$ cat src/rtl/uart_slave_rx_frontend.sv
// Slave-side serial receive front end.
// Deserialises the control frame (start, slave ID, rdWr, burst, address), filters it
// by slave ID, publishes the decoded request, and for writes deserialises wD words
// into memory write strobes with burst address auto-increment.
module uart_slave_rx_frontend #(
   parameter int unsigned  DATA_WIDTH    = 8,
   parameter int unsigned  MEMORY_DEPTH  = 4096,
   parameter logic [1:0]   SLAVEID       = 2'd1,
   localparam int unsigned ADDRESS_WIDTH = $clog2(MEMORY_DEPTH)
) (
   input  logic                     clk,
   input  logic                     rst,
   input  logic                     control,
   input  logic                     wD,
   input  logic                     valid,
   input  logic                     last,
   output logic                     ready,
   output logic                     cfg_valid,
   output logic                     cfg_rdWr,
   output logic                     cfg_burst,
   output logic [ADDRESS_WIDTH-1:0] cfg_address,
   output logic                     rd_req,
   output logic                     mem_we,
   output logic [ADDRESS_WIDTH-1:0] mem_addr,
   output logic [DATA_WIDTH-1:0]    mem_wdata,
   output logic                     busy
);

   // Header after the start bits: ID[1:0], rdWr, burst, address.
   localparam int unsigned HDR_W = ADDRESS_WIDTH + 4;
   localparam int unsigned HCW   = $clog2(HDR_W + 1);
   localparam int unsigned BCW   = $clog2(DATA_WIDTH + 1);

   localparam int unsigned ID_HI    = HDR_W - 1;
   localparam int unsigned ID_LO    = HDR_W - 2;
   localparam int unsigned RDWR_BIT = ADDRESS_WIDTH + 1;
   localparam int unsigned BURST_BIT = ADDRESS_WIDTH;

   typedef enum logic [2:0] {
      StIdle,
      StStart,
      StHeader,
      StDecode,
      StWrite,
      StDone
   } state_e;

   state_e                   state_q, state_d;
   logic [1:0]               start_cnt_q, start_cnt_d;
   logic [HDR_W-1:0]         hdr_q, hdr_d;
   logic [HCW-1:0]           hdr_cnt_q, hdr_cnt_d;
   logic [DATA_WIDTH-1:0]    word_q, word_d;
   logic [BCW-1:0]           bit_cnt_q, bit_cnt_d;
   logic [ADDRESS_WIDTH-1:0] addr_cnt_q, addr_cnt_d;
   logic                     cfg_valid_q, cfg_valid_d;
   logic                     cfg_rdwr_q, cfg_rdwr_d;
   logic                     cfg_burst_q, cfg_burst_d;
   logic [ADDRESS_WIDTH-1:0] cfg_address_q, cfg_address_d;
   logic                     rd_req_q, rd_req_d;
   logic                     mem_we_q, mem_we_d;
   logic [ADDRESS_WIDTH-1:0] mem_addr_q, mem_addr_d;
   logic [DATA_WIDTH-1:0]    mem_wdata_q, mem_wdata_d;
   logic                     ready_q, ready_d;
   logic                     busy_q, busy_d;

   logic [HDR_W-1:0]      hdr_next;
   logic [DATA_WIDTH-1:0] word_next;
   logic                  id_match_next;
   logic                  id_match_q;

   assign hdr_next      = {hdr_q[HDR_W-2:0], control};
   assign word_next     = {word_q[DATA_WIDTH-2:0], wD};
   assign id_match_next = (hdr_next[ID_HI:ID_LO] == SLAVEID);
   assign id_match_q    = (hdr_q[ID_HI:ID_LO] == SLAVEID);

   // State and datapath registers; reset clears everything and parks in idle.
   always_ff @(posedge clk) begin
      if (rst) begin
         state_q       <= StIdle;
         start_cnt_q   <= '0;
         hdr_q         <= '0;
         hdr_cnt_q     <= '0;
         word_q        <= '0;
         bit_cnt_q     <= '0;
         addr_cnt_q    <= '0;
         cfg_valid_q   <= 1'b0;
         cfg_rdwr_q    <= 1'b0;
         cfg_burst_q   <= 1'b0;
         cfg_address_q <= '0;
         rd_req_q      <= 1'b0;
         mem_we_q      <= 1'b0;
         mem_addr_q    <= '0;
         mem_wdata_q   <= '0;
         ready_q       <= 1'b1;
         busy_q        <= 1'b0;
      end else begin
         state_q       <= state_d;
         start_cnt_q   <= start_cnt_d;
         hdr_q         <= hdr_d;
         hdr_cnt_q     <= hdr_cnt_d;
         word_q        <= word_d;
         bit_cnt_q     <= bit_cnt_d;
         addr_cnt_q    <= addr_cnt_d;
         cfg_valid_q   <= cfg_valid_d;
         cfg_rdwr_q    <= cfg_rdwr_d;
         cfg_burst_q   <= cfg_burst_d;
         cfg_address_q <= cfg_address_d;
         rd_req_q      <= rd_req_d;
         mem_we_q      <= mem_we_d;
         mem_addr_q    <= mem_addr_d;
         mem_wdata_q   <= mem_wdata_d;
         ready_q       <= ready_d;
         busy_q        <= busy_d;
      end
   end

   // Next-state and registered-output logic; pulses default low, buses hold.
   always_comb begin
      state_d       = state_q;
      start_cnt_d   = start_cnt_q;
      hdr_d         = hdr_q;
      hdr_cnt_d     = hdr_cnt_q;
      word_d        = word_q;
      bit_cnt_d     = bit_cnt_q;
      addr_cnt_d    = addr_cnt_q;
      cfg_valid_d   = 1'b0;
      cfg_rdwr_d    = cfg_rdwr_q;
      cfg_burst_d   = cfg_burst_q;
      cfg_address_d = cfg_address_q;
      rd_req_d      = 1'b0;
      mem_we_d      = 1'b0;
      mem_addr_d    = mem_addr_q;
      mem_wdata_d   = mem_wdata_q;

      unique case (state_q)
         StIdle: begin
            if (control) begin
               state_d     = StStart;
               start_cnt_d = 2'd1;
            end
         end

         StStart: begin
            if (control) begin
               if (start_cnt_q == 2'd2) begin
                  // Third consecutive start bit: frame accepted.
                  state_d     = StHeader;
                  start_cnt_d = '0;
                  hdr_cnt_d   = '0;
               end else begin
                  start_cnt_d = start_cnt_q + 1'b1;
               end
            end else begin
               // Short run of ones is treated as line noise.
               state_d     = StIdle;
               start_cnt_d = '0;
            end
         end

         StHeader: begin
            hdr_d = hdr_next;
            if (hdr_cnt_q == HCW'(HDR_W - 1)) begin
               state_d   = StDecode;
               hdr_cnt_d = '0;
               // Decode results are registered here so they appear in the decode cycle.
               if (id_match_next) begin
                  cfg_valid_d   = 1'b1;
                  cfg_rdwr_d    = hdr_next[RDWR_BIT];
                  cfg_burst_d   = hdr_next[BURST_BIT];
                  cfg_address_d = hdr_next[ADDRESS_WIDTH-1:0];
                  rd_req_d      = ~hdr_next[RDWR_BIT];
                  addr_cnt_d    = hdr_next[ADDRESS_WIDTH-1:0];
               end
            end else begin
               hdr_cnt_d = hdr_cnt_q + 1'b1;
            end
         end

         StDecode: begin
            if (id_match_q && hdr_q[RDWR_BIT]) begin
               state_d   = StWrite;
               word_d    = '0;
               bit_cnt_d = '0;
            end else begin
               state_d = StDone;
            end
         end

         StWrite: begin
            if (valid) begin
               word_d = word_next;
               if (bit_cnt_q == BCW'(DATA_WIDTH - 1)) begin
                  bit_cnt_d   = '0;
                  mem_we_d    = 1'b1;
                  mem_addr_d  = addr_cnt_q;
                  mem_wdata_d = word_next;
                  if (!cfg_burst_q || last) begin
                     state_d = StDone;
                  end else if (addr_cnt_q == ADDRESS_WIDTH'(MEMORY_DEPTH - 1)) begin
                     addr_cnt_d = '0;
                  end else begin
                     addr_cnt_d = addr_cnt_q + 1'b1;
                  end
               end else begin
                  bit_cnt_d = bit_cnt_q + 1'b1;
               end
            end
         end

         StDone: begin
            state_d = StIdle;
         end

         default: begin
            state_d = StIdle;
         end
      endcase

      ready_d = (state_d == StIdle) || (state_d == StWrite);
      busy_d  = (state_d != StIdle);
   end

   assign ready       = ready_q;
   assign busy        = busy_q;
   assign cfg_valid   = cfg_valid_q;
   assign cfg_rdWr    = cfg_rdwr_q;
   assign cfg_burst   = cfg_burst_q;
   assign cfg_address = cfg_address_q;
   assign rd_req      = rd_req_q;
   assign mem_we      = mem_we_q;
   assign mem_addr    = mem_addr_q;
   assign mem_wdata   = mem_wdata_q;

endmodule

$ cat config.mk
export PLATFORM = asap7
export DESIGN_NAME = uart_slave_rx_frontend
export DESIGN_NICKNAME = d
export VERILOG_FILES = /design/src/rtl/uart_slave_rx_frontend.sv
export SDC_FILE = /design/constraint.sdc
export NUM_CORES = 1
export LEC_CHECK = 0
export ABC_AREA = 1
export BUFFER_PORTS_ARGS = -buffer_cell BUFx2_ASAP7_75t_R
export CAP_MARGIN = 40
export CORE_ASPECT_RATIO = 0.8
export CORE_MARGIN = 1
export CORE_UTILIZATION = 59
export CORNER = BC
export DETAILED_ROUTE_END_ITERATION = 8
export PLACE_DENSITY = 0.81
export SKIP_CTS_REPAIR_TIMING = 1
export SYNTH_ARGS = -nofsm -noshare
export SYNTH_HDL_FRONTEND = slang
export SYNTH_SLANG_ARGS = --single-unit
$ cat constraint.sdc
# times in ps, capacitances in fF
create_clock -name clk -period 250 [get_ports clk]
set_input_delay 25 -clock clk [delete_from_list [all_inputs] [get_ports clk]]
set_output_delay 25 -clock clk [all_outputs]
set_load 3 [all_outputs]
## After elaboration in Yosys (flattened, before gate mapping)

Index checks and enable logic that the tools add are counted.

- Register bits: 88
- Input port bits: 6
- Word-level logic and storage cells: 100

- $add $sub $neg: 4
- Equality and inequality tests: 20
- Multiplexer cells: 33
- Bitwise gates (word level): 6
- Reduce and logical (&&, ||, !) cells: 20

Operator list:

| kind | count |
|---|---|
| $mux 12 | 6 |
| $pmux 12 s2 | 1 |
| $mux 3 | 7 |
| $ne 2x2->1 const B | 9 |
| $mux 5 | 3 |
| $pmux 3 s5 | 1 |
| $mux 7 | 2 |
| $pmux 7 s2 | 1 |
| $add 12x1->12 const B | 1 |
| $eq 12x12->1 const B | 1 |
| $mux 4 | 3 |
| $reduce_and 3->1 | 4 |
| $pmux 5 s2 | 1 |
| $pmux 4 s2 | 1 |
| $reduce_bool 2->1 | 4 |
| $eq 3x2->1 const B | 2 |
| $eq 3x3->1 const B | 2 |
| $logic_not 3->1 | 2 |
| $mux 2 | 3 |
| $not 1->1 | 6 |
| $reduce_and 6->1 | 1 |
| $reduce_or 3->1 | 2 |
| $add 5x1->5 const B | 1 |
| $eq 5x4->1 const B | 1 |
| other kinds (14) | 18 |

## Depth between registers and ports, before layout

Gate-level depths: netlist of run 1.

- Word-level depth: 8
- Gate-level depth with buffers: 9
- Gate-level depth less buffers: 9

## Worst setup path before layout of run 1

Ideal clock, no wire load.

- Path type: register -> register
- From: register state_q[2]
- To: register addr_cnt_q[7]
- Library setup time: 15.1 ps
- Arrival time: 204.1 ps
- Slack: 30.8 ps
- Cell stages (with the launch flop): 10
- Path buffers: 1
- Cell sequence: DFFHQNx1 > INVx3 > NAND3x2 > NOR2x2 > INVx4 > AOI21x1 > INVx4 > BUFx6f > AO21x2 > NOR2x2

- Word-level cells in the longest chain between the ends: 3
- Elaborated cells between the ends (all ways): 10
- Classes of those cells: 7 x eq/ne; 1 x mux; 2 x reduce/logical

Ends and longest elaborated chain:

| what | RTL line | text |
|---|---|---|
| start, declared | 48 | `state_e state_q, state_d;` |
| start signal, assigned | 79 | `state_q <= StIdle;` |
| start signal, assigned | 97 | `state_q <= state_d;` |
| $eq 3x3->1 / $eq 3x2->1 (equally long branches) | 135 | `unique case (state_q)` |
| $ne 2x2->1 (no line) / $reduce_bool 2->1 (equally long branches) | - |  |
| $reduce_and 6->1 (no line) | - |  |
| end signal, assigned | 103 | `addr_cnt_q <= addr_cnt_d;` |
| end, declared | 54 | `logic [ADDRESS_WIDTH-1:0] addr_cnt_q, addr_cnt_d;` |

Parallel ways exist; a longest one is shown, timed or not.
A chain may end at the register's enable or synchronous reset.

## Worst setup path in the final report of run 1

- From: register state_q[0]
- To: register addr_cnt_q[7]

The elaborated chain is that of the path after synthesis.

==> results of run 1 <==
how the worst max path moves through the flow:
| stage | startpoint | end | slack (ps) | depth (start not counted) |
|---|---|---|---|---|
| 2_1_floorplan | state_q[2] | addr_cnt_q[7] | 31 | 9 |
| 3_3_place_gp | state_q[0] | addr_cnt_q[7] | 35 | 7 |
| 3_5_place_dp | state_q[0] | cfg_burst | 31 | 5 |
| 4_1_cts | state_q[0] | addr_cnt_q[7] | 33 | 7 |
| 5_1_grt | state_q[0] | addr_cnt_q[7] | 20 | 7 |
| 6_report | state_q[0] | addr_cnt_q[7] | 27 | 7 |
kinds of logic (layout without fill, tap and decap cells):
logic type / Yosys count / count (layout) / share of synthesized area
AOI/OAI and AO/OA: 145 / 145 / 0.2575
and+or+nand+nor: 129 / 129 / 0.2067
buffers and inverters: 123 / 170 / 0.1041
DFF: 88 / 88 / 0.4212
xor gates and xnor gates: 4 / 4 / 0.01053
metal layers:
| layer | global-route usage | part of all wire | vias up |
|---|---|---|---|
| M2 | 0.1840 | 0.41 | 2084 |
| M7 | 0 | 0 | - |
| M5 | 0.02212 | 0.027 | 0 |
| M4 | 0.02934 | 0.072 | 36 |
| M6 | 0 | 0 | 0 |
| M3 | 0.1612 | 0.49 | 162 |
| M1 | - | - | 1631 |
through the flow:
step,total power (uW),hold slack (ps),worst slack [ps],util,instance area (um2)
after floorplan,594.1,27.96,30.82,-,60.93
after global placement,598.8,36.03,35.49,0.6472,65.09
after detailed placement,599.5,36.32,30.58,0.6472,65.09
after CTS,985.3,-8.742,32.99,0.6691,67.29
after global routing,1002,2.509,19.53,0.6706,67.43
final,984.2,4.609,27.34,0.6706,67.43
flip-flops by register name, summed over array words and instances (netlist names):
signal,count
cfg_burst,1
rd_req,1
start_cnt_q,2
cfg_valid,1
hdr_cnt_q,5
busy,1
ready,1
mem_we,1
word_q,7
mem_wdata,8
addr_cnt_q,12
bit_cnt_q,4
cfg_address,12
hdr_q,16
cfg_rdWr,1
mem_addr,12
state_q,3
cells in the final DEF, fill, tap and decap left out, types with 2 or more instances in the layout:
master,instances
OA211x2,23
BUFx4,9
INVx2,2
OA21x2,60
AND2x2,15
AOI22x1,7
AO21x1,21
NAND2x1,42
NAND3x2,2
AOI21x1,16
INVx1,95
AND3x1,9
BUFx12,3
BUFx2,48
NAND2x2,2
NOR3x1,4
DFFHQNx1,88
BUFx3,8
NOR2x2,3
INVx4,2
XOR2x2,3
NAND3x1,4
OAI21x1,15
NOR2x1,44
layout make-up:
type	count	area (um2)
clock buffer	15	2.202
multi-input combinational	278	28.93
fill	507	33.13
inverter	100	4.520
tap	66	1.925
timing repair buffer	55	4.199
sequential	88	25.66
critical path, stage by stage, from the launching register on:
cell,delay [ps]
DFFHQNx1,62
NAND3x2,23
NOR3x1,19
NAND2x2,31
AOI21x1,22
INVx4,20
NOR2x1,19
NOR2x2,9
report_power, final:
part           internal (uW)  switching, uW
logic                   22.1           23.1
clock network            230            174
registers                532           3.52
==> flow_summary.ini, run 1 <==
[timing]
min_period_ps = 222.7
slew_headroom = 0.4838
tightest_slew_ps = 165.2
finalSetupViolCount = 0
fin_tns_setup_ps = 0
fin_worst_skew_ps = 3.407
hold_violations = 0
fmax_ghz = 4.491
rsz0062_at_grt = no
fin_crit_sh = 0.8906
final_max_slew_viol_count = 0

[route]
drtPass1Iterations = 4
detail-route-antenna-nets = 0
first_iter_violations = 116
wl_per_cell_um = 1.553
via_per_inst = 6.500
wl_m4_um = 67
drc = 0
wl_m2_um = 384
num_vias = 3913
wirelength_um = 935
dr_wl_m3_um = 458

[setup_path]
cp.required_ps = 289
cp-start-kind = register
reg2reg_from = state_q[0]
crit_fanout = 17
r2r_end = addr_cnt_q[7]
arrival_ps = 262
reg2reg_depth = 7
setup.worst_path.class = register to register
cp-end-kind = register
reg2reg_setup_slack_ps = 27

[global_route]
grtUsageTotal = 0.08132
grt_pass1_wl_mm = 1.602
overflow = 0
grt_max_degree = 61
grt_pass1_vias = 3711

[power_and_ir_drop]
vdd_ir_drop_max_uv = 7643
leakage_uw = 0.04462
p_per_area_nw_per_um2 = 14600

[clock_tree]
cts_max_level = 3
cts_inserted_buffers = 9
clkTransAtPathRegs_ps = 19
clock_latency_ps = 48
cts_buffer_depth = 2
cts-root-buf = BUFx4
cts.sink_count = 88
cts_tree = done

[yosys]
ys_types = 31
syn_area_um2 = 60.93
syn_avg_cell_area_um2 = 0.1246
ys_seq_elements = 88
ys_top_cells_by_count = INVx1, DFFHQNx1, OA21x2
yosys.area.top_type_share = 0.4212
synthesis.nets = 495
synth_top_area_cell = DFFHQNx1
yosys_warnings = 1
yosysSeqAreaShare = 0.4212
synthCells = 489
yosys_most_used_dff = DFFHQNx1
synth_area_leaders = DFFHQNx1, OA21x2, INVx1, NOR2x1, NAND2x1
synthArstFlopShare = 0
synth.most_common_cell = INVx1

[die]
num_io_pins = 45
die_area_um2 = 148.2
die_h_um = 11.09
dieWidth_um = 13.36
initial_core_util = 0.6059
core_area_um2 = 100.6
rows = 33

[cells_and_area]
final_nets = 538
layout-drive-gt1-share = 0.3470
fin_cells = 602
syn_to_final_growth_pct = 10.67
diodes = 0

[job]
cap_violations = 0

[status]
status = finished clean

[placed_design]
numPortBuffers = 44
dpl.cell_count = 585
gp_congestion = 0.5237
dp.final_hpwl_um = 665.7

[worst_hold_path]
worstHoldEndpoint = word_q[0]
hold_depth = 4
min_from = wD
hold_class = input pin to register
(Power assumes the default switching activity.)
==> inputs of run 2 (changes only) <==
Settings changed: CELL_PAD_IN_SITES_DETAIL_PLACEMENT set to 0, CELL_PAD_IN_SITES_GLOBAL_PLACEMENT set to 1, CORE_UTILIZATION 59 to 47, PLACE_DENSITY 0.81 to unset, PLACE_DENSITY_LB_ADDON set to 0.1, SETUP_SLACK_MARGIN set to 20.0.
==> run 2 against run 1 <==
  * Cell count increased by 1.3%
  * Maximum frequency is 3.0% higher
  * Critical path depth is the same
  * Worst setup slack improved by 6.6 ps
  * Critical endpoint unchanged
  * Largest cell class unchanged
==> flow_summary.ini, run 2 (synthesis gave the netlist of run 1 again) <==
[clock_tree]
cts_inserted_buffers = 9
clock_latency_ps = 48
cts_tree = done
cts-root-buf = BUFx4
cts_max_level = 3
cts.sink_count = 88
cts_buffer_depth = 2
clkTransAtPathRegs_ps = 19

[placed_design]
dp.final_hpwl_um = 693.1
numPortBuffers = 44
gp_congestion = 0.5395
pre_cts_ws_ps = 31.13

[timing]
worst_slack_ps = 33.92
fin_worst_skew_ps = 2.895
rsz0062_at_grt = no
slew_headroom = 0.6228
tightest_slew_ps = 120.7
fin_crit_sh = 0.8643
fin_tns_setup_ps = 0
final_max_slew_viol_count = 0
min_period_ps = 216.1
fmax_ghz = 4.628
finalSetupViolCount = 0
hold_violations = 0

[setup_path]
setup.worst_path.class = register to register
cp.required_ps = 290
arrival_ps = 256
cp-start-kind = register
cp-end-kind = register
crit_fanout = 15

[power_and_ir_drop]
leakage_uw = 0.04435
p_per_area_nw_per_um2 = 14030
vdd_ir_drop_max_uv = 5293

[route]
wirelength_um = 977
drtPass1Iterations = 3
via_per_inst = 6.270
num_vias = 3825
dr_wl_m3_um = 463
drc = 0
maxUsedRoutingLayer = M5
detail-route-antenna-nets = 0
wl_m2_um = 428
first_iter_violations = 86
wl_m4_um = 51
wl_per_cell_um = 1.602

[status]
status = finished clean

[die]
initial_core_util = 0.4806
core_area_um2 = 126.8
num_io_pins = 45
die_h_um = 12.18
dieWidth_um = 14.73
rows = 37
die_area_um2 = 179.4

[cells_and_area]
syn_to_final_growth_pct = 10.60
final_common_cell = INVx1
layout-drive-gt1-share = 0.3470
num-fill-cells = 707
final_nets = 538
multi_input_area_um2 = 28.93
diodes = 0
largest_reg_flops = 16
regArea_um2 = 25.66
final_cell_mix = INVx1, DFFHQNx1, OA21x2, BUFx2, NOR2x1
largest-register = hdr_q

[global_route]
grt_pass1_vias = 3790
grt_max_degree = 61
grtUsageTotal = 0.07052
overflow = 0
grt_pass1_wl_mm = 1.645

[worst_hold_path]
hold_class = input pin to register

[job]
cap_violations = 0
==> run 2: cell count changes in the layout (fill, tap and decap cells not counted) <==
cell    before  now
BUFx12       3    1
BUFx4f       0    1
INVx3        1    2
==> run 2: final timing paths <==
| check | startpoint | end | slack, ps | depth (start not counted) |
|---|---|---|---|---|
| max | state_q[0] | addr_cnt_q[7] | 34 | 7 |
| min | wD | word_q[0] | 3 | 4 |
| max reg2reg | state_q[0] | addr_cnt_q[7] | 34 | 7 |
| min reg2reg | hdr_q[14] | hdr_q[15] | 37 | 1 |
==> run 2: where the power goes <==
part           internal, uW  switching [uW]  total (uW)
clock network           188             178         366
registers               532            3.42         535
logic                  21.2            23.2        44.4
total                   740             205         946
==> run 2: critical path, stage by stage (launching register included) <==
cell and delay, ps:
DFFHQNx1 62, NAND3x2 24, NOR3x1 19, NAND2x2 27
AOI21x1 23, INVx4 23, NOR2x1 18, NOR2x2 8
==> run 2: cell type report <==
type | instances | share of cell area
tap | 74 | 0.03202
sequential | 88 | 0.3808
clock buffer | 14 | 0.02748
timing repair buffer | 55 | 0.06231
clock inverter | 1 | 0.001082
multi-input combinational | 278 | 0.4293
inverter | 100 | 0.06707
==> run 2: per-layer routing <==
metal  track usage  vias to the layer above
M4         0.02858                       37
M5         0.02450                        0
M7               0                        -
M1               -                     1631
M6               0                        0
M2          0.1562                     2063
M3          0.1371                       94
==> run 2: metrics by stage <==
stage                     area (um2)  hold slack, ps  total power (uW)  utilization  instances
after floorplan                60.93           27.96             594.1            -        489
after global routing           67.39           1.255             968.8       0.5316        610
after global placement         65.32           35.96             599.5       0.5152        593
after detailed placement       65.32           36.74             599.8       0.5152        593
final                          67.39           3.222             945.5       0.5316        610
after CTS                      67.24          -10.46             950.9       0.5304        608
==> inputs of run 3 (changes only) <==
Settings changed: PLACE_DENSITY set to 0.8, PLACE_DENSITY_LB_ADDON 0.1 to unset.
==> run 3 against run 2 <==
  * Critical path depth shrank 2
  * Maximum frequency is 2.4% lower
  * Final area grew 0.17%
  * Register-to-register slack worse by 5 ps
  * Cell count rose by 0.33%
  * Non-clock buffer count up 1
==> flow_summary.ini, run 3 (synthesis gave the netlist of run 1 again) <==
[worst_hold_path]
min_from = wD
hold_class = input pin to register

[timing]
fin_crit_sh = 0.8856
fmax_ghz = 4.516
fin_worst_skew_ps = 3.217
tightest_slew_ps = 114.1
rsz0062_at_grt = no
finalSetupViolCount = 0
slew_headroom = 0.6435
fin_tns_setup_ps = 0
final_max_slew_viol_count = 0
worst_slack_ps = 28.59
min_period_ps = 221.4
hold_violations = 0

[global_route]
grtUsageTotal = 0.07202
grt_pass1_vias = 3749
grt_pass1_wl_mm = 1.697
overflow = 0
grt_max_degree = 61

[power_and_ir_drop]
leakage_uw = 0.04451
p_total_uw = 946.6
vdd_ir_drop_max_uv = 4124
p_per_area_nw_per_um2 = 14020

[setup_path]
cp-end-kind = register
cp-start-kind = register
arrival_ps = 262
reg2reg_from = state_q[0]
crit_fanout = 41
cp.required_ps = 291
setup.worst_path.class = register to register
crit_start = state_q[0]

[placed_design]
gp_congestion = 0.5367
placed_area_um2 = 65.41
pre_cts_ws_ps = 31.73
dp.final_hpwl_um = 696.8
numPortBuffers = 44

[die]
dieWidth_um = 14.73
core_area_um2 = 126.8
die_h_um = 12.18
initial_core_util = 0.4806
die_area_um2 = 179.4
num_io_pins = 45
rows = 37

[cells_and_area]
finalInstanceArea_um2 = 67.51
diodes = 0
num-fill-cells = 702
largest_reg_flops = 16
layout-drive-gt1-share = 0.3494
syn_to_final_growth_pct = 10.79
final_nets = 539
final_common_cell = INVx1
largest-register = hdr_q
final_cell_mix = INVx1, DFFHQNx1, OA21x2, BUFx2, NOR2x1

[clock_tree]
cts-root-buf = BUFx4
clock_latency_ps = 49
cts_buffer_depth = 2
cts.sink_count = 88
cts_max_level = 3
cts_tree = done
cts_inserted_buffers = 9
clkTransAtPathRegs_ps = 18

[route]
first_iter_violations = 75
wl_per_cell_um = 1.613
drc = 0
via_per_inst = 6.417
drtPass1Iterations = 2
wirelength_um = 987
num_vias = 3927
detail-route-antenna-nets = 0

[status]
status = finished clean

[job]
cap_violations = 0
==> run 3: per-stage QoR <==
step	cells	util	hold slack, ps
6_report	612	0.5325	3.327
5_1_grt	612	0.5325	1.689
4_1_cts	610	0.5313	-10.18
3_5_place_dp	594	0.5159	36.24
3_3_place_gp	594	0.5159	35.50
2_1_floorplan	489	-	27.96
==> run 3: final cells by class <==
cell class	count	area [um2]	area share
Clock inverter	1	0.07290	0.001080
Inverter	100	4.520	0.06695
Clock buffer	15	1.881	0.02786
Sequential cell	88	25.66	0.3801
Timing Repair Buffer	56	4.287	0.06350
Multi-Input combinational cell	278	28.93	0.4285
Tap cell	74	2.158	0.03197
==> run 3: power by group <==
part | switching [uW] | internal [uW]
sequential | 3.44 | 532
clock | 179 | 188
combinational | 23.0 | 21.1
total | 206 | 741
==> run 3: path summary, 6_finish.rpt <==
check | endpoint | slack (ps) | depth (start not counted)
worst max-delay path | mem_addr[8] | 29 | 5
worst min-delay path | word_q[0] | 3 | 4
worst max register to register | mem_addr[8] | 29 | 5
worst min register to register | hdr_q[15] | 36 | 1
==> run 3: critical path, cell delays in order (launching register included) <==
cell and delay [ps]:
DFFHQNx1 62, NAND3x2 36, NOR2x2 22, NAND2x2 16, BUFx6f 21, OA211x2 32
==> run 3: layer usage <==
metal	track usage	routed length (um)	part of all wire	vias to the layer above
M2	0.1672	439	0.44	2137
M7	0	0	0	-
M1	-	-	-	1634
M5	0.02034	29	0.029	0
M6	0	0	0	0
M3	0.1347	461	0.47	113
M4	0.03238	56	0.057	43
